==> config.mk <==
export PLATFORM = asap7
export DESIGN_NAME = ddfs_burst_ctrl
export DESIGN_NICKNAME = d
export VERILOG_FILES = /design/src/rtl/ddfs_burst_ctrl.sv
export SDC_FILE = /design/constraint.sdc
export NUM_CORES = 1
export LEC_CHECK = 0
export CAP_MARGIN = 30
export CORE_AREA = 1 1 16.5 16.7
export CORNER = TC
export DETAILED_ROUTE_END_ITERATION = 6
export DIE_AREA = 0 0 17.5 17.7
export DONT_BUFFER_PORTS = 1
export PLACE_DENSITY = 0.69
export SKIP_LAST_GASP = 1
export SYNTH_ARGS = -nofsm -noshare
export SYNTH_HDL_FRONTEND = slang
export SYNTH_SLANG_ARGS = --single-unit
==> constraint.sdc <==
# times in ps, capacitances in fF
create_clock -name Clock -period 620 [get_ports Clock]
set_input_delay 31 -clock Clock [delete_from_list [all_inputs] [get_ports Clock]]
set_output_delay 31 -clock Clock [all_outputs]
set_load 3 [all_outputs]
==> src/rtl/ddfs_burst_ctrl.sv <==
// Burst/gate control ahead of the DDFS datapath: runs, holds or clears the phase
// accumulator and counts completed waveform cycles from the PCO carry.
module ddfs_burst_ctrl #(
  parameter int unsigned CNT_W       = 24,
  parameter int unsigned PER_W       = 32,
  parameter int unsigned SYNC_STAGES = 2
) (
  input  logic             Clock,
  input  logic             Reset,
  input  logic [1:0]       Mode,
  input  logic             Trig_Src,
  input  logic             Ext_Trig,
  input  logic             Manual_Trig,
  input  logic             Ext_Gate,
  input  logic             Gate_Pol,
  input  logic [CNT_W-1:0] Burst_Count,
  input  logic [PER_W-1:0] Int_Period,
  input  logic [13:0]      Start_Phase,
  input  logic             PCO,
  output logic             BurstEN,
  output logic             Burst_IEG_AP_Sel,
  output logic             DDFS_Reset,
  output logic [13:0]      Start_Phase_OUT,
  output logic             Burst_Active,
  output logic             Burst_Done,
  output logic             Trig_Out
);

  localparam logic [1:0]       MODE_BURST = 2'b01;
  localparam logic [1:0]       MODE_GATE  = 2'b10;
  localparam logic [PER_W-1:0] PER_MIN    = PER_W'(2);
  localparam logic [CNT_W-1:0] CNT_MAX    = {CNT_W{1'b1}};

  typedef enum logic [1:0] {ST_CONT, ST_IDLE, ST_RUN, ST_FINISH} state_t;

  state_t             state;
  state_t             state_nxt;
  logic [SYNC_STAGES-1:0] trig_sync;
  logic [SYNC_STAGES-1:0] gate_sync;
  logic               trig_q;
  logic               pco_q;
  logic [1:0]         mode_q;
  logic               src_q;
  logic [1:0]         run_mode;
  logic [PER_W-1:0]   timer;
  logic [CNT_W-1:0]   cnt;
  logic               accept;

  logic               ext_edge;
  logic               gate_act;
  logic               pco_evt;
  logic               timer_en;
  logic               cfg_chg;
  logic               tmr_evt;
  logic               trig_evt;
  logic               mode_burst;
  logic               mode_gate;
  logic               mode_act;
  logic               cnt_last;
  logic [PER_W-1:0]   period_last;

  assign ext_edge    = trig_sync[SYNC_STAGES-1] & ~trig_q;
  assign gate_act    = (gate_sync[SYNC_STAGES-1] == Gate_Pol);
  assign pco_evt     = PCO & ~pco_q;
  assign mode_burst  = (Mode == MODE_BURST);
  assign mode_gate   = (Mode == MODE_GATE);
  assign mode_act    = mode_burst | mode_gate;
  assign period_last = ((Int_Period < PER_MIN) ? PER_MIN : Int_Period) - PER_W'(1);
  assign timer_en    = mode_burst & ~Trig_Src;
  assign cfg_chg     = (Mode != mode_q) | (Trig_Src != src_q);
  // >= keeps the wrap safe when Int_Period shrinks below the running count
  assign tmr_evt     = timer_en & ~cfg_chg & (timer >= period_last);
  assign trig_evt    = (tmr_evt & ~Trig_Src) | (ext_edge & Trig_Src) | Manual_Trig;
  assign cnt_last    = (Burst_Count != '0) && (cnt == Burst_Count - CNT_W'(1));

  // Input synchronisers, edge-detect flops and the internal trigger timer
  always_ff @(posedge Clock or negedge Reset) begin
    if (!Reset) begin
      trig_sync <= '0;
      gate_sync <= '0;
      trig_q    <= 1'b0;
      pco_q     <= 1'b0;
      mode_q    <= 2'b00;
      src_q     <= 1'b0;
      timer     <= '0;
    end else begin
      trig_sync <= {trig_sync[SYNC_STAGES-2:0], Ext_Trig};
      gate_sync <= {gate_sync[SYNC_STAGES-2:0], Ext_Gate};
      trig_q    <= trig_sync[SYNC_STAGES-1];
      pco_q     <= PCO;
      mode_q    <= Mode;
      src_q     <= Trig_Src;
      if (!timer_en || cfg_chg || tmr_evt) timer <= '0;
      else                                  timer <= timer + PER_W'(1);
    end
  end

  // Next-state decode; a trigger taken in IDLE wins over a coincident PCO edge
  always_comb begin
    state_nxt = state;
    accept    = 1'b0;
    case (state)
      ST_CONT: begin
        if (mode_act) state_nxt = ST_IDLE;
      end
      ST_IDLE: begin
        if ((mode_burst && trig_evt) || (mode_gate && gate_act)) begin
          state_nxt = ST_RUN;
          accept    = 1'b1;
        end else if (!mode_act) begin
          state_nxt = ST_CONT;
        end
      end
      ST_RUN: begin
        if (Mode != run_mode) state_nxt = ST_FINISH;
        else if (pco_evt && ((mode_burst && cnt_last) || (mode_gate && !gate_act)))
          state_nxt = ST_FINISH;
      end
      ST_FINISH: begin
        state_nxt = mode_act ? ST_IDLE : ST_CONT;
      end
      default: state_nxt = ST_CONT;
    endcase
  end

  // State, cycle counter and registered outputs decoded from the next state
  always_ff @(posedge Clock or negedge Reset) begin
    if (!Reset) begin
      state            <= ST_CONT;
      run_mode         <= 2'b00;
      cnt              <= '0;
      BurstEN          <= 1'b0;
      Burst_IEG_AP_Sel <= 1'b0;
      DDFS_Reset       <= 1'b1;
      Start_Phase_OUT  <= '0;
      Burst_Active     <= 1'b0;
      Burst_Done       <= 1'b0;
      Trig_Out         <= 1'b0;
    end else begin
      state            <= state_nxt;
      BurstEN          <= (state_nxt != ST_CONT);
      Burst_IEG_AP_Sel <= mode_gate;
      DDFS_Reset       <= (state_nxt == ST_IDLE) || (state_nxt == ST_FINISH);
      Burst_Active     <= (state_nxt == ST_RUN);
      Burst_Done       <= (state_nxt == ST_FINISH);
      Trig_Out         <= accept;
      if (accept) begin
        Start_Phase_OUT <= Start_Phase;
        run_mode        <= Mode;
        cnt             <= '0;
      end else if ((state == ST_RUN) && pco_evt && (cnt != CNT_MAX)) begin
        cnt <= cnt + CNT_W'(1);
      end
    end
  end

endmodule

==> asap7_excerpts/config.mk <==
# From asap7/config.mk (excerpt)
# The design's config.mk overrides what is set with ?=.
export DONT_USE_CELLS          = *x1p*_ASAP7* *xp*_ASAP7*
export DONT_USE_CELLS          += SDF* ICG*
export IO_PLACER_H             ?= M4
export IO_PLACER_V             ?= M5
export MIN_ROUTING_LAYER       ?= M2
export MIN_CLK_ROUTING_LAYER   ?= M4
export MAX_ROUTING_LAYER       ?= M7
==> asap7_excerpts/tech.lef <==
# From asap7/lef/asap7_tech_1x_201209.lef (excerpt)
LAYER M1
  TYPE ROUTING ;
  DIRECTION VERTICAL ;
  PITCH 0.036 ;
  WIDTH 0.018 ;
END M1
LAYER M2
  TYPE ROUTING ;
  DIRECTION HORIZONTAL ;
  WIDTH 0.018 ;
  PITCH 0.045 0.036 ;
END M2
LAYER M3
  TYPE ROUTING ;
  DIRECTION VERTICAL ;
  PITCH 0.036 ;
  WIDTH 0.018 ;
END M3
LAYER M4
  TYPE ROUTING ;
  DIRECTION HORIZONTAL ;
  PITCH 0.048 ;
  WIDTH 0.024 ;
END M4
LAYER M5
  TYPE ROUTING ;
  DIRECTION VERTICAL ;
  PITCH 0.048 ;
  WIDTH 0.024 ;
END M5
LAYER M6
  TYPE ROUTING ;
  DIRECTION HORIZONTAL ;
  PITCH 0.064 ;
  WIDTH 0.032 ;
END M6
LAYER M7
  TYPE ROUTING ;
  DIRECTION VERTICAL ;
  PITCH 0.064 ;
  WIDTH 0.032 ;
  TYPE ROUTING ;
  DIRECTION VERTICAL ;
END M7
# From asap7/lef/asap7sc7p5t_28_R_1x_220121a.lef (excerpt)
SITE asap7sc7p5t
  CLASS CORE ;
  SIZE 0.054 BY 0.270 ;
END asap7sc7p5t
==> asap7_excerpts/setRC.tcl <==
# From asap7/setRC.tcl (excerpt)
# Resistance in kohm and capacitance in fF, per um of wire. Final timing uses extracted values instead.
set_layer_rc -layer M2 -resistance 4.62311E-02 -capacitance 1.84542E-01
set_layer_rc -layer M3 -resistance 3.63251E-02 -capacitance 1.53955E-01
set_layer_rc -layer M4 -resistance 2.03083E-02 -capacitance 1.89434E-01
set_layer_rc -layer M5 -resistance 1.93005E-02 -capacitance 1.71593E-01
set_layer_rc -layer M6 -resistance 1.18619E-02 -capacitance 1.76146E-01
set_layer_rc -layer M7 -resistance 1.25311E-02 -capacitance 1.47030E-01
set_wire_rc -signal -resistance 3.23151E-02 -capacitance 1.73323E-01
set_wire_rc -clock -resistance 5.13971E-02 -capacitance 1.44549E-01
==> asap7_excerpts/cells.lib <==
/* Excerpt of the cell library that the flow read, with its values unchanged. Cells: for some kinds
   of gate, the type with the most total area after synthesis (run 1). Some cells of the worst setup
   path after synthesis (run 1) are included. Delay tables are given for some arcs of that path, cut
   to the rows and columns near its slews and loads. All files have the units and conditions of the
   first. Other cells, attributes and tables are omitted. */
/* asap7/lib/NLDM/asap7sc7p5t_INVBUF_RVT_TT_nldm_220122.lib.gz */
library (asap7sc7p5t_INVBUF_RVT_TT_nldm_211120) {
  delay_model : table_lookup;
  capacitive_load_unit (1,ff);
  leakage_power_unit : "1pW";
  time_unit : "1ps";
  voltage_unit : "1V";
  input_threshold_pct_fall : 50;
  input_threshold_pct_rise : 50;
  nom_temperature : 25;
  nom_voltage : 0.7;
  output_threshold_pct_fall : 50;
  output_threshold_pct_rise : 50;
  slew_lower_threshold_pct_fall : 10;
  slew_lower_threshold_pct_rise : 10;
  slew_upper_threshold_pct_fall : 90;
  slew_upper_threshold_pct_rise : 90;
  operating_conditions (PVT_0P7V_25C) {
    process : 1;
    temperature : 25;
    voltage : 0.7;
  }
  lu_table_template (delay_template_7x7_x1) {
    variable_1 : input_net_transition;
    variable_2 : total_output_net_capacitance;
  }
  cell (BUFx2_ASAP7_75t_R) {
    area : 0.0729;
    pin (Y) {
      direction : output;
      function : "A";
      timing () {
        related_pin : "A";
        timing_sense : positive_unate;
        timing_type : combinational;
        cell_fall (delay_template_7x7_x1) {
          index_1 ("5, 10, 20, 40");
          index_2 ("5.76, 11.52");
          values ( \
            "26.7805, 36.4587", \
            "28.4881, 38.1668", \
            "32.0155, 41.7962", \
            "38.7057, 48.4234" \
          );
        }
      }
    }
    pin (A) {
      direction : input;
      capacitance : 0.534279;
      rise_capacitance : 0.534279;
      fall_capacitance : 0.53423;
    }
  }
}
/* asap7/lib/NLDM/asap7sc7p5t_SEQ_RVT_TT_nldm_220123.lib */
library (asap7sc7p5t_SEQ_RVT_TT_nldm_220123) {
  lu_table_template (delay_template_7x7) {
    variable_1 : input_net_transition;
    variable_2 : total_output_net_capacitance;
  }
  cell (DFFASRHQNx1_ASAP7_75t_R) {
    area : 0.37908;
    leakage_power () {
      value : 288.555;
    }
    pin (QN) {
      direction : output;
      function : "IQN";
      timing () {
        related_pin : "CLK";
        timing_sense : non_unate;
        timing_type : rising_edge;
        cell_fall (delay_template_7x7) {
          index_1 ("5, 10, 20");
          index_2 ("0.72, 1.44");
          values ( \
            "52.3163, 58.133", \
            "54.0278, 59.8579", \
            "57.3852, 63.2169" \
          );
        }
      }
    }
    pin (CLK) {
      direction : input;
      capacitance : 0.462899;
      rise_capacitance : 0.462899;
      fall_capacitance : 0.461096;
    }
    pin (D) {
      direction : input;
      capacitance : 0.561679;
      rise_capacitance : 0.561679;
      fall_capacitance : 0.558755;
    }
    pin (RESETN) {
      direction : input;
      capacitance : 0.73979;
      rise_capacitance : 0.73979;
      fall_capacitance : 0.737324;
    }
    pin (SETN) {
      direction : input;
      capacitance : 1.07945;
      rise_capacitance : 1.07724;
      fall_capacitance : 1.07945;
    }
    ff (IQN,IQNN) {
      clear : "!SETN";
      clocked_on : "CLK";
      next_state : "!D";
      preset : "!RESETN";
    }
  }
}
/* asap7/lib/NLDM/asap7sc7p5t_SIMPLE_RVT_TT_nldm_211120.lib.gz */
library (asap7sc7p5t_SIMPLE_RVT_TT_nldm_211120) {
  lu_table_template (delay_template_7x7_x1) {
    variable_1 : input_net_transition;
    variable_2 : total_output_net_capacitance;
  }
  cell (AND2x2_ASAP7_75t_R) {
    area : 0.08748;
    pin (Y) {
      direction : output;
      function : "(A * B)";
      timing () {
        related_pin : "B";
        timing_sense : positive_unate;
        timing_type : combinational;
        cell_rise (delay_template_7x7_x1) {
          index_1 ("20, 40");
          index_2 ("1.44, 2.88");
          values ( \
            "24.0901, 27.6689", \
            "29.1856, 32.8519" \
          );
        }
      }
    }
    pin (A) {
      direction : input;
      capacitance : 0.483326;
      rise_capacitance : 0.483326;
      fall_capacitance : 0.470103;
    }
    pin (B) {
      direction : input;
      capacitance : 0.526322;
      rise_capacitance : 0.526025;
      fall_capacitance : 0.526322;
    }
  }
  cell (AND3x1_ASAP7_75t_R) {
    area : 0.08748;
    leakage_power () {
      value : 100.76;
    }
    pin (Y) {
      direction : output;
      function : "(A * B * C)";
    }
    pin (A) {
      direction : input;
      capacitance : 0.589755;
      rise_capacitance : 0.589102;
      fall_capacitance : 0.589755;
    }
    pin (B) {
      direction : input;
      capacitance : 0.553015;
      rise_capacitance : 0.553015;
      fall_capacitance : 0.541101;
    }
    pin (C) {
      direction : input;
      capacitance : 0.55229;
      rise_capacitance : 0.55229;
      fall_capacitance : 0.539277;
    }
  }
  cell (NAND2x1_ASAP7_75t_R) {
    area : 0.08748;
    leakage_power () {
      value : 91.2355;
    }
    pin (Y) {
      direction : output;
      function : "(!A) + (!B)";
    }
    pin (A) {
      direction : input;
      capacitance : 0.990183;
      rise_capacitance : 0.990183;
      fall_capacitance : 0.953971;
    }
    pin (B) {
      direction : input;
      capacitance : 0.990331;
      rise_capacitance : 0.988843;
      fall_capacitance : 0.990331;
    }
  }
  cell (OR3x1_ASAP7_75t_R) {
    area : 0.08748;
    leakage_power () {
      value : 98.7865;
    }
    pin (Y) {
      direction : output;
      function : "(A) + (B) + (C)";
    }
    pin (A) {
      direction : input;
      capacitance : 0.591509;
      rise_capacitance : 0.591509;
      fall_capacitance : 0.589412;
    }
    pin (B) {
      direction : input;
      capacitance : 0.553062;
      rise_capacitance : 0.541743;
      fall_capacitance : 0.553062;
    }
    pin (C) {
      direction : input;
      capacitance : 0.553348;
      rise_capacitance : 0.540973;
      fall_capacitance : 0.553348;
    }
  }
  cell (OR5x1_ASAP7_75t_R) {
    area : 0.11664;
    pin (Y) {
      direction : output;
      function : "(A) + (B) + (C) + (D) + (E)";
      timing () {
        related_pin : "E";
        timing_sense : positive_unate;
        timing_type : combinational;
        cell_fall (delay_template_7x7_x1) {
          index_1 ("10, 20, 40");
          index_2 ("1.44, 2.88, 5.76");
          values ( \
            "51.051, 58.3369, 70.1981", \
            "52.9409, 60.2208, 72.0801", \
            "56.1852, 63.4548, 75.3126" \
          );
        }
      }
    }
    pin (A) {
      direction : input;
      capacitance : 0.516661;
      rise_capacitance : 0.516661;
      fall_capacitance : 0.515297;
    }
    pin (B) {
      direction : input;
      capacitance : 0.469667;
      rise_capacitance : 0.458156;
      fall_capacitance : 0.469667;
    }
    pin (C) {
      direction : input;
      capacitance : 0.468006;
      rise_capacitance : 0.456165;
      fall_capacitance : 0.468006;
    }
    pin (D) {
      direction : input;
      capacitance : 0.468636;
      rise_capacitance : 0.457041;
      fall_capacitance : 0.468636;
    }
    pin (E) {
      direction : input;
      capacitance : 0.505944;
      rise_capacitance : 0.493509;
      fall_capacitance : 0.505944;
    }
  }
  cell (XOR2x2_ASAP7_75t_R) {
    area : 0.16038;
    leakage_power () {
      value : 239.295;
    }
    pin (Y) {
      direction : output;
      function : "(A * !B) + (!A * B)";
    }
    pin (A) {
      direction : input;
      capacitance : 0.920837;
      rise_capacitance : 0.839147;
      fall_capacitance : 0.920837;
    }
    pin (B) {
      direction : input;
      capacitance : 0.972031;
      rise_capacitance : 0.972031;
      fall_capacitance : 0.964337;
    }
  }
}
==> After elaboration in Yosys (flattened, before gate mapping) <==
Cells that the tools add are included.
W data, S select, Z words.
{ "totals": {"regBits": 89, "in_bits": 80, "out_inout_bits": 20} }
{ "classes": {"n_addsub": 4, "n_lt_le_gt_ge": 2, "n_eq_ne": 14, "n_mux": 13, "bitwise": 15, "reduce_logical": 19} }
{ "op_table": {"columns": ["operator", "count"], "rows": [
  ["$mux W32", 2],
  ["$mux W24", 2],
  ["$add A32 B1 Y32 const B", 1],
  ["$ge A32 B32 Y1", 1],
  ["$lt A32 B2 Y1 const B", 1],
  ["$sub A32 B1 Y32 const B", 1],
  ["$add A24 B1 Y24 const B", 1],
  ["$eq A24 B24 Y1", 1],
  ["$ne A24 B24 Y1 const B", 1],
  ["$reduce_bool A24 Y1", 1],
  ["$sub A24 B1 Y24 const B", 1],
  ["$eq A2 B2 Y1 const B", 5],
  ["$mux W2", 5],
  ["$logic_and A1 B1 Y1", 8],
  ["$pmux W2 S4", 1],
  ["$and A1 B1 Y1", 7],
  ["$eq A2 B1 Y1 const B", 3],
  ["$logic_or A1 B1 Y1", 5],
  ["$ne A2 B2 Y1", 2],
  ["$not A1 Y1", 4],
  ["$or A1 B1 Y1", 4],
  ["$reduce_bool A2 Y1", 2],
  ["$mux W1", 3],
  ["$logic_not A1 Y1", 2],
  ["3 further kinds", 3]
]} }

==> Longest topological paths before layout <==
Gate-level depths: netlist (run 1).
{ "logic_depth": {"word_depth": 14, "mapped_depth": 15, "mapped_depth_nobuf": 11} }

==> Least setup slack after synthesis (run 1) <==
OpenSTA, ideal clock, no wires.
{ "synth_path": {"kind": "flip-flop to flip-flop", "from": "register timer[0]", "to": "register timer[31]", "arrival_time_ps": 607.2, "required_ps": 601.2, "path_slack_ps": -6.0, "path_stages_with_launch": 13, "period_less_slack_ps": 626.0, "cell_sequence": "DFFASRHQNx1 > BUFx2 > OR5x1 > OR5x1 > OR5x1 > OR5x1 > OR5x1 > OR3x1 > OR4x1 > OR3x1 > OR3x1 > OAI21x1 > AND2x2"} }
{ "synth_via": {"elab_chain_cells": 4, "elab_cells_between_ends": 5, "classes_between": "add/sub (1); order compare (1); mux (1); bitwise (1); reduce/logical (1)"} }
{ "synth_lines": {"columns": ["item", "line_no", "source"], "rows": [
  ["from (decl)", "45", "logic [PER_W-1:0] timer;"],
  ["from (signal assigned)", "94", "else timer <= timer + PER_W'(1);"],
  ["$ge A32 B32 Y1", "72", "assign tmr_evt = timer_en & ~cfg_chg & (timer >= period_last);"],
  ["$and A1 B1 Y1", "72", null],
  ["$logic_or A1 B1 Y1", "93", "if (!timer_en || cfg_chg || tmr_evt) timer <= '0;"],
  ["$mux W32 *", "93", null]
]} }
Mark *: on every way between the ends. The rest lies on a longest branch, timed or not.
A chain may end at the register's enable or synchronous reset.

==> Worst setup path after layout (run 1) <==
{ "layout_path": {"from": "register timer[3]", "to": "register timer[31]"} }
The elaborated chain is that of the path after synthesis.

==> The excerpt's cells in the synthesized netlist (run 1) <==
{ "synth_cells_by_type": {"columns": ["cell", "count", "total_area_um2"], "rows": [
  ["DFFASRHQNx1", 89, 33.738],
  ["XOR2x2", 40, 6.415],
  ["OR3x1", 63, 5.511],
  ["AND3x1", 61, 5.336],
  ["NAND2x1", 47, 4.112],
  ["AND2x2", 37, 3.237],
  ["BUFx2", 42, 3.062],
  ["OR5x1", 21, 2.449],
  ["other types (30)", 412, 41.684],
  ["all cells", 812, 105.545]
]} }

==> Worst setup path after synthesis (run 1), arc by arc <==
OpenSTA, ideal clock, no wires.
{ "synth_path_start": {"kind": "flip-flop to flip-flop", "launch_clock_arrival_ps": 0.0} }
{ "synth_arcs": {"columns": ["cell", "pins", "edges", "input_transition_ps", "fanout", "load_fF", "cell_delay_ps", "out_arrival_ps"], "rows": [
  ["DFFASRHQNx1", "CLK->QN", "rise->fall", 0.0, 1, 0.53, 49.1, 49.1],
  ["BUFx2", "A->Y", "fall->fall", 19.5, 8, 5.91, 32.1, 81.2],
  ["OR5x1", "E->Y", "fall->fall", 24.2, 5, 3.39, 63.0, 144.2],
  ["OR5x1", "E->Y", "fall->fall", 34.9, 5, 3.11, 63.6, 207.8],
  ["OR5x1", "E->Y", "fall->fall", 33.2, 5, 3.11, 63.3, 271.1],
  ["OR5x1", "E->Y", "fall->fall", 33.2, 4, 2.56, 60.7, 331.8],
  ["OR5x1", "E->Y", "fall->fall", 29.3, 4, 2.60, 60.3, 392.1],
  ["OR3x1", "C->Y", "fall->fall", 29.9, 5, 3.45, 44.6, 436.7],
  ["OR4x1", "D->Y", "fall->fall", 30.2, 4, 2.60, 50.7, 487.4],
  ["OR3x1", "C->Y", "fall->fall", 27.3, 4, 2.60, 40.9, 528.3],
  ["OR3x1", "C->Y", "fall->fall", 25.0, 3, 3.01, 42.1, 570.4],
  ["OAI21x1", "A2->Y", "fall->rise", 27.4, 1, 0.53, 14.6, 585.0],
  ["AND2x2", "B->Y", "rise->rise", 21.3, 1, 0.56, 22.2, 607.2]
]} }
{ "synth_path_end": {"arrival_time_ps": 607.2, "required_ps": 601.2, "path_slack_ps": -6.0} }

==> results of run 1 <==
-- stage by stage --
stage | std cells | hold slack [ps]
after global placement | 989 | 16.28
after detailed placement | 989 | 15.93
after global routing | 1075 | 0.2586
final | 1075 | -0.07330
after CTS | 1074 | 1.755
after floorplan | 900 | 4.332
-- worst max-delay path by stage --
stage,end,slack [ps],cells after the start
global placement,timer[31],34,11
finish,timer[31],18,11
floorplan,timer[31],1,12
global route,timer[31],0.7,11
detailed placement,timer[31],26,11
CTS,timer[31],16,11
-- registers in the layout, indices dropped and copies added, names as in the netlist, 2 cells and up --
name / count
cnt: 24
gate_sync: 2
Start_Phase_OUT: 14
run_mode: 2
timer: 32
state: 2
trig_sync: 2
mode_q: 2
-- per-layer routing --
layer,wire [um],share of wire,GRT usage
M4,218,0.098,0.02713
M5,127,0.057,0.03332
M7,0,0,0
M2,785,0.35,0.1894
M6,0,0,0
M3,1089,0.49,0.1736
-- synth_stat cells (all sizes together) (3+ instances only) --
cell type and instances:
XOR2 40, AND2 37, AOI22 3, INV 80
MAJ 3, OA21 26, AOI21 10, AOI211 3
DFFASRHQN 89, OA31 3, AO31 4, NOR3 8
OA211 11, AND5 3, AND4 31, OR3 63
AO32 19, OA22 3, BUF 42, OR2 43
NOR2 23, AND3 61, XNOR2 30, OR4 29
OR5 21, NAND3 5, NAND2 47, OAI21 31
AO21 33
-- where the power goes --
part | switching (mW) | internal (mW)
Combinational | 0.0860 | 0.104
Clock | 0.0703 | 0.0402
Sequential | 0.0301 | 0.168
Total | 0.186 | 0.312
-- timing repair --
item | in CTS | in global routing
hold buffers | 69 | 0
hold endpoints to repair | 112 | 0
setup buffers | 0 | 1
endpoints found under the setup margin | 0 | 2
-- logic make-up (layout without fill, tap and decap cells) --
family	Yosys count	in the layout	share of synthesized area
AO/OA/AOI/OAI	156	156	0.1761
other	1	89	0.0004144
buffers and inverters	122	183	0.06216
AND/OR/NAND/NOR	371	371	0.3314
XOR/XNOR	70	70	0.1065
adder cells (fa/ha/maj)	3	3	0.003730
flip-flops	89	89	0.3197
-- critical path, delay by kind of cell, from the launching register on --
kind | cells | cell delay [ps]
compound gates | 1 | 16
simple gates | 10 | 490
flops | 1 | 74
-- final cells by class --
| type | instances | share of cell area |
|---|---|---|
| Multi-Input combinational cell | 600 | 0.5498 |
| Clock buffer | 10 | 0.009466 |
| Sequential cell | 89 | 0.2845 |
| Inverter | 80 | 0.02951 |
| Timing Repair Buffer | 87 | 0.05655 |
| Tie cell | 89 | 0.03283 |
| Clock inverter | 6 | 0.009343 |
| Tap cell | 114 | 0.02803 |
==> metrics.md, run 1 <==
| Metric | Value |
|---|---|
| Share of layout cells above drive strength 1 | 0.3184 |
| Overall power | 0.4984 mW |
| Nets | just over 1k |
| Antenna cells | 0 |
| CP dominant cell by count | OR5x1 |
| Worst setup path startpoint | timer[3] |
| Placed cell areas | 111.1 um2 |
| FMAX | between 1.5 and 2 GHz |
| Die Width | 17.50 um |
| CTS buffer count | 9 |
| Mapped cell area | 105.5 um2 |
| Cells after Synth | 812 |
| Crit start category | flop |
| WHS | -0.07330 ps |
| Multi-input logic area | 65.20 um2 |
| Dpl hpwl | ~1.6 mm |
| Pre-CTS WS | 26.01 ps |
| Data required, critical path | roughly 670 ps |
| 1st-iter DRT viols | 190 |
| Post-route ant nets | 0 |
| Leak | 84.10 nW |
| # IOs | 100 |
| R2r setup slk | about 18 ps |
| Largest net degree at the start of global routing | 61 |
| Worst slew margin | 0.5245 |
| Synth Register Bits | 89 |
| Worst-skew pair later-pin latency | 69 ps |
| Final setup TNS | 0 ps |
| Sequential share of the synthesized area | 0.3197 |
| Crit Path Category | reg2reg |
| Slowest stage delay, CP | 74 ps |
| Vias in the first global route | about 7.4k |
| Fillers | 1290 |
| Die span in y | 17.70 um |
| Dominant cells by area after synthesis | DFFASRHQNx1 (32%), XOR2x2 (6.1%), OR3x1 (5.2%) |
| Final worst slack | roughly 18 ps |
| RSZ-0062 raised after global routing | false |
| Residual DRC | 0 |
| Fin area | roughly 120 um2 |
| Failing checks | negative hold slack |
| Mapped Avg Cell Area | 0.1300 um2 |
| Hold Path Class | in2async |
| Max clock buf depth | 2 |
| Commonest cells after routing, fill and taps aside | DFFASRHQNx1 (89), TIEHIx1 (89), INVx1 (80) |
| Worst-margin pin slew | 152.2 ps |
| Global-route wire length before repair | 3.561 mm |
| Worst Path Arrival | 653 ps |
| DRT Wirelength | ~2.2 mm |
| Initial Util | 0.4441 |
| Count of input and output buffers | 0 |
| Ratio of final minimum period to clock period | 0.9713 |
| Total track usage | 0.08641 |
| DIE AREA | 309.8 um2 |
| TritonCTS sink count | between 80 and 90 |
| Reg-to-Reg End | timer[31] |
| Max_cap viols | 0 |
| Slowest CP cell | DFFASRHQNx1 |
| Total grt overflow | 0 |
| Via density | 7.572 |
| DR WL/cell | 2.066 um |
| Final setup fails | 0 |
| Crit-path cells | OR5x1, OR5x1, OR5x1, OR5x1, OR5x1, OR3x1, OR4x1, OR3x1, OR3x1, OAI21x1, AND2x2 |
| Top-area cell type share of the netlist area | 0.3197 |
| Root Buffer | BUFx4 |
| FF-to-FF path depth | 11 |
| FF-to-FF Start | timer[3] |
| RePlAce Congestion | around 0.56 |
| Final Hold Vio Count | 1 |
| Post-layout min period | 602.2 ps |
| Ys async rst share | 1.000 |
| Slew Viols, Final | 0 |
| Worst Path Max Fanout | 5 |
| Pwr dens | 4203 nW/um2 |
| Site row count | 57 |
| Synth-to-layout area growth | 12.36% |
| Critical path capture point type | flop |
| Reg area | 33.74 um2 |
| Clk pin slew, worst setup/hold paths | around 34 ps |
| Final core utilization | 0.4990 |
| DRT Pass-1 Iters | 4 |
| Status | finished, violations left |
| Core Region | about 240 um2 |
| YS warnings | 1 |
| CTS H-tree lvls | 3 |
| Vias | 8140 |
| Top_reg_cell synth | DFFASRHQNx1 |
| Cell taking the most area after synthesis | DFFASRHQNx1 |
| Peak VDD IR | 2151 uV |
| Cell variety after synth | 38 |
| Final worst clock skew | 6.704 ps |
| TritonCTS clock tree | built |
Note: power is estimated with default switching activity, not from simulation.
==> inputs of run 2 (changes only) <==
Settings changed: CORE_AREA 1 1 16.5 16.7 to 1 1 18.3 15, DIE_AREA 0 0 17.5 17.7 to 0 0 19.3 16.
==> metrics.md, run 2 (same netlist as run 1, synthesis figures left out) <==
| Metric | Value |
|---|---|
| Reg-to-Reg End | timer[30] |
| TritonCTS clock tree | built |
| CTS buffer count | 9 |
| RSZ-0062 raised after global routing | false |
| Final worst slack | 17.33 ps |
| Die span in y | between 15 and 20 um |
| Hold path endpoint | run_mode[0] |
| CTS H-tree lvls | 3 |
| Via density | 7.518 |
| Vias | about 8.0k |
| DRT Wirelength | 2.209 mm |
| Post-route ant nets | 0 |
| Worst-margin pin slew | roughly 110 ps |
| Peak VDD IR | 1847 uV |
| Max clock buf depth | 2 |
| Crit-path cells | OR5x1, OR5x1, OR5x1, OR5x1, OR5x1, OR3x1, OR4x1, OR3x1, OR3x1, XNOR2x1, AND2x2 |
| DIE AREA | 308.8 um2 |
| Final worst clock skew | 6.416 ps |
| Hold Path Class | in2reg |
| Max FFs per register | 32 |
| Global-route wire length before repair | approximately 3.5 mm |
| FF-to-FF Start | timer[3] |
| Largest regs | timer: 32 flops, cnt: 24 flops, Start_Phase_OUT: 14 flops |
| Antenna cells | 0 |
| Fillers | 1206 |
| Root Buffer | BUFx4 |
| Slowest CP cell | DFFASRHQNx1 |
| Data required, critical path | 670 ps |
| Inst Count DP | 978 |
| FMAX | ~1.7 GHz |
| Worst-skew pair later-pin latency | 69 ps |
| Hold Path Cell Cnt | 3 |
| Slowest stage delay, CP | 75 ps |
| Residual DRC | 0 |
| DR WL/cell | 2.074 um |
| Post-layout min period | 602.7 ps |
| Total grt overflow | 0 |
| Worst Path Arrival | 653 ps |
| Post-CTS Setup Bufs | 0 |
| Initial Util | 0.4450 |
| HP Start | Mode[1] |
| Fin cells | around 1.1k |
| 1st-iter DRT viols | 164 |
| Worst slew margin | 0.6442 |
| Biggest register | timer |
| Nets | around 1.0k |
| Final setup fails | 0 |
| CP dominant cell by count | OR5x1 |
| # IOs | 100 |
| Slew Viols, Final | 0 |
| Count of input and output buffers | 0 |
| Dpl hpwl | ~1.6 mm |
| R2r setup slk | 17 ps |
| Worst Path Max Fanout | 5 |
| Clk pin slew, worst setup/hold paths | 32 ps |
| Commonest cells after routing, fill and taps aside | DFFASRHQNx1 (89), TIEHIx1 (89), INVx1 (80) |
| FF-to-FF path depth | 11 |
| Crit Path Category | reg2reg |
| Core Region | 237.2 um2 |
| Largest net degree at the start of global routing | 60 |
| Critical path capture point type | flop |
| Share of layout cells above drive strength 1 | 0.3198 |
| Site row count | 51 |
| Die Width | 19.30 um |
| Status | complete, no violations |
| Synth-to-layout area growth | 12.39% |
| Leak | 84.33 nW |
| Pre-CTS WS | between 20 and 30 ps |
| Crit start category | flop |
| Vias in the first global route | 7097 |
| RePlAce Congestion | 0.5434 |
| TritonCTS sink count | between 80 and 90 |
| Max_cap viols | 0 |
| DRT Pass-1 Iters | 4 |
| Final Hold Vio Count | 0 |
| Ratio of final minimum period to clock period | 0.9720 |
| Total track usage | 0.08564 |
| Pwr dens | 4184 nW/um2 |
| Final setup TNS | 0 ps |
==> run 2: cell count changes in the layout (fill, tap and decap cells not counted), sizes merged <==
cell	change
CKINVDC	+1
BUF	+1
==> run 2: stage by stage <==
stage | total power, mW | utilization | hold WS (ps) | area, um2
after CTS | 0.4962 | 0.4998 | 1.277 | 118.6
after floorplan | 0.3577 | - | 4.332 | 109.4
final | 0.4963 | 0.5001 | 6.307 | 118.6
after global routing | 0.5140 | 0.5001 | 0.9401 | 118.6
after detailed placement | 0.3692 | 0.4675 | 12.20 | 110.9
after global placement | 0.3675 | 0.4675 | 12.10 | 110.9
==> run 2: worst max path at each step <==
stage                         from         to  slack [ps]  cells past startpoint
after global routing      timer[3]  timer[30]           4                     11
after global placement    timer[3]  timer[31]          33                     11
after floorplan           timer[0]  timer[31]           1                     12
final                     timer[3]  timer[30]          17                     11
after detailed placement  timer[3]  timer[31]          29                     11
after CTS                 timer[3]  timer[30]          21                     11
==> run 2: critical path, delay by kind of cell, from the launching register on <==
kind	cells	cell delay (ps)
AND/OR/NAND/NOR	10	492
XOR/XNOR	1	16
flip-flops	1	75
==> run 2: power breakdown <==
part	switching (mW)	internal (mW)	total (mW)
Sequential	0.0304	0.168	0.199
Combinational	0.0870	0.104	0.191
Clock	0.0712	0.0354	0.107
Total	0.189	0.308	0.496
==> run 2: per-layer routing <==
metal	vias up	wire (um)	GRT usage
M1	3085	-	-
M2	4359	901	0.2225
M3	505	951	0.1465
M4	58	291	0.03729
M5	0	65	0.01790
M6	0	0	0
M7	-	0	0
==> run 2: cell type report <==
cell class | instances | area [um2] | share of cell area
clock buffers | 9 | 0.9185 | 0.007743
clock inverters | 7 | 1.443 | 0.01217
inverters | 80 | 3.499 | 0.02950
multi-input cells | 600 | 65.20 | 0.5497
flip-flops and latches | 89 | 33.74 | 0.2844
well taps | 102 | 2.974 | 0.02507
tie cells | 89 | 3.893 | 0.03282
repair buffers | 89 | 6.955 | 0.05863
==> run 2: timing repair <==
| action | in CTS | in global routing |
|---|---|---|
| hold endpoints to repair | 112 | 1 |
| setup endpoints to repair | 0 | 0 |
| hold buffers | 70 | 1 |
==> inputs of run 3 (changes only) <==
Settings changed: PLACE_DENSITY 0.69 to 0.67.
Clock period 620 ps to 759 ps, I/O delays scaled along.
==> metrics.md, run 3 (same netlist as run 1, synthesis figures left out) <==
| Metric | Value |
|---|---|
| Synth-to-layout area growth | 9.255% |
| Dpl hpwl | 1.589 mm |
| Levels on crit path | 11 |
| Core Region | 237.2 um2 |
| 1st-iter DRT viols | around 220 |
| Slew Viols, Final | 0 |
| Share of layout cells above drive strength 1 | 0.2927 |
| Site row count | a little over 50 |
| Worst-margin pin slew | 208.4 ps |
| Max_cap viols | 0 |
| Peak VDD IR | 1350 uV |
| Critical path capture point type | flop |
| Post-route ant nets | 0 |
| Hold_buf cts | 47 |
| Vias in the first global route | between 6k and 7k |
| Reg area | 33.74 um2 |
| # IOs | 100 |
| Residual DRC | 0 |
| Via density | 7.632 |
| Crit start category | flop |
| FMAX | 1.469 GHz |
| Largest regs | timer: 32 flops, cnt: 24 flops, Start_Phase_OUT: 14 flops |
| Total grt overflow | 0 |
| FF-to-FF path depth | 11 |
| CP dominant cell by count | OR5x1 |
| Hold Path Class | in2async |
| Final setup fails | 0 |
| WHS | 3.696 ps |
| Worst slew margin | 0.3489 |
| Status | complete, no violations |
| RePlAce Congestion | 0.5478 |
| Count of input and output buffers | 0 |
| Worst Path Arrival | 731 ps |
| Ratio of final minimum period to clock period | 0.8971 |
| Clk pin slew, worst setup/hold paths | roughly 33 ps |
| Pwr dens | ~3500 nW/um2 |
| Data required, critical path | 809 ps |
| Nets | roughly 1k |
| DIE AREA | slightly above 300 um2 |
| Slowest stage delay, CP | 93 ps |
| TritonCTS clock tree | built |
| Total track usage | 0.08341 |
| Final Hold Vio Count | 0 |
| Largest net degree at the start of global routing | 89 |
| Max FFs per register | 32 |
| Commonest cells after routing, fill and taps aside | DFFASRHQNx1 (89), TIEHIx1 (89), INVx1 (80) |
| Crit-path cells | OR5x1, OR5x1, OR5x1, OR5x1, OR5x1, OR3x1, OR4x1, OR3x1, OR3x1, OAI21x1, AND2x2 |
| Fin cells | 1028 |
| TritonCTS sink count | 89 |
| Antenna cells | 0 |
| Slowest CP cell | DFFASRHQNx1 |
| Crit Path Category | reg2reg |
| Multi-input logic area | 65.20 um2 |
| Leak | 79.92 nW |
| Final worst clock skew | 6.815 ps |
| DRT Pass-1 Iters | 4 |
| Worst Path Max Fanout | 8 |
| Vias | 7846 |
| CTS H-tree lvls | 3 |
| Biggest register | timer |
| Fin area | 115.3 um2 |
| Max clock buf depth | 2 |
| Global-route wire length before repair | 3.430 mm |
| Fillers | 1265 |
| Post-CTS Setup Bufs | 0 |
| Final setup TNS | 0 ps |
| Root Buffer | BUFx4 |
| Critical path's top delay family | simple AND/OR/NAND/NOR gates |
| Die span in y | 16 um |
| Inst Count DP | 963 |
| Post-layout min period | 680.9 ps |
| Worst path bufs/invs | 0 |
| RSZ-0062 raised after global routing | false |
| DRT Wirelength | 2.158 mm |
| CTS buffer count | 9 |
| DR WL/cell | 2.099 um |
| Worst-skew pair later-pin latency | 69 ps |
| Placed cell areas | 109.6 um2 |
| Initial Util | 0.4450 |
| Die Width | slightly below 20 um |
-- run 3: worst reg2reg max path, stage by stage, from the launching register on --
cell	delay, ps
DFFASRHQNx1	93
OR5x1	74
OR5x1	68
OR5x1	70
OR5x1	65
OR5x1	64
OR3x1	48
OR4x1	55
OR3x1	44
OR3x1	44
OAI21x1	16
AND2x2	23
-- run 3: layout make-up --
class | instances | area share
Tap cell | 102 | 0.02579
Tie cell | 89 | 0.03376
Clock buffer | 10 | 0.009736
Inverter | 80 | 0.03035
Sequential cell | 89 | 0.2926
Timing Repair Buffer | 52 | 0.03464
Clock inverter | 6 | 0.007713
Multi-Input combinational cell | 600 | 0.5654
-- run 3: routing by layer --
layer	GRT usage	routed length, um	share of wire	up-vias
M1	-	-	-	3011
M2	0.2124	890	0.41	4335
M3	0.1473	939	0.44	445
M4	0.02871	242	0.11	55
M5	0.02343	87	0.040	0
M6	0	0	0	0
M7	0	0	0	-
-- run 3: final timing paths --
kind | startpoint | to | slack (ps)
min | Reset | Start_Phase_OUT[7] | 4
max reg2reg | timer[0] | timer[31] | 78
max | timer[0] | timer[31] | 78
min in group Clock | Mode[1] | Burst_Done | 4
max in group asynchronous | Reset | DDFS_Reset | 681
min reg2reg | gate_sync[0] | gate_sync[1] | 41
-- run 3: power breakdown --
| part | internal (mW) | switching (mW) |
|---|---|---|
| logic | 0.0831 | 0.0698 |
| registers | 0.137 | 0.0250 |
| clock network | 0.0330 | 0.0567 |
-- run 3: through the flow --
step | power (mW) | setup slack (ps) | util
2_1_floorplan | 0.2922 | 133.0 | -
3_3_place_gp | 0.3006 | 88.76 | 0.4622
3_5_place_dp | 0.3021 | 88.07 | 0.4622
4_1_cts | 0.4063 | 80.65 | 0.4855
5_1_grt | 0.4199 | 62.57 | 0.4861
6_report | 0.4052 | 78.09 | 0.4861
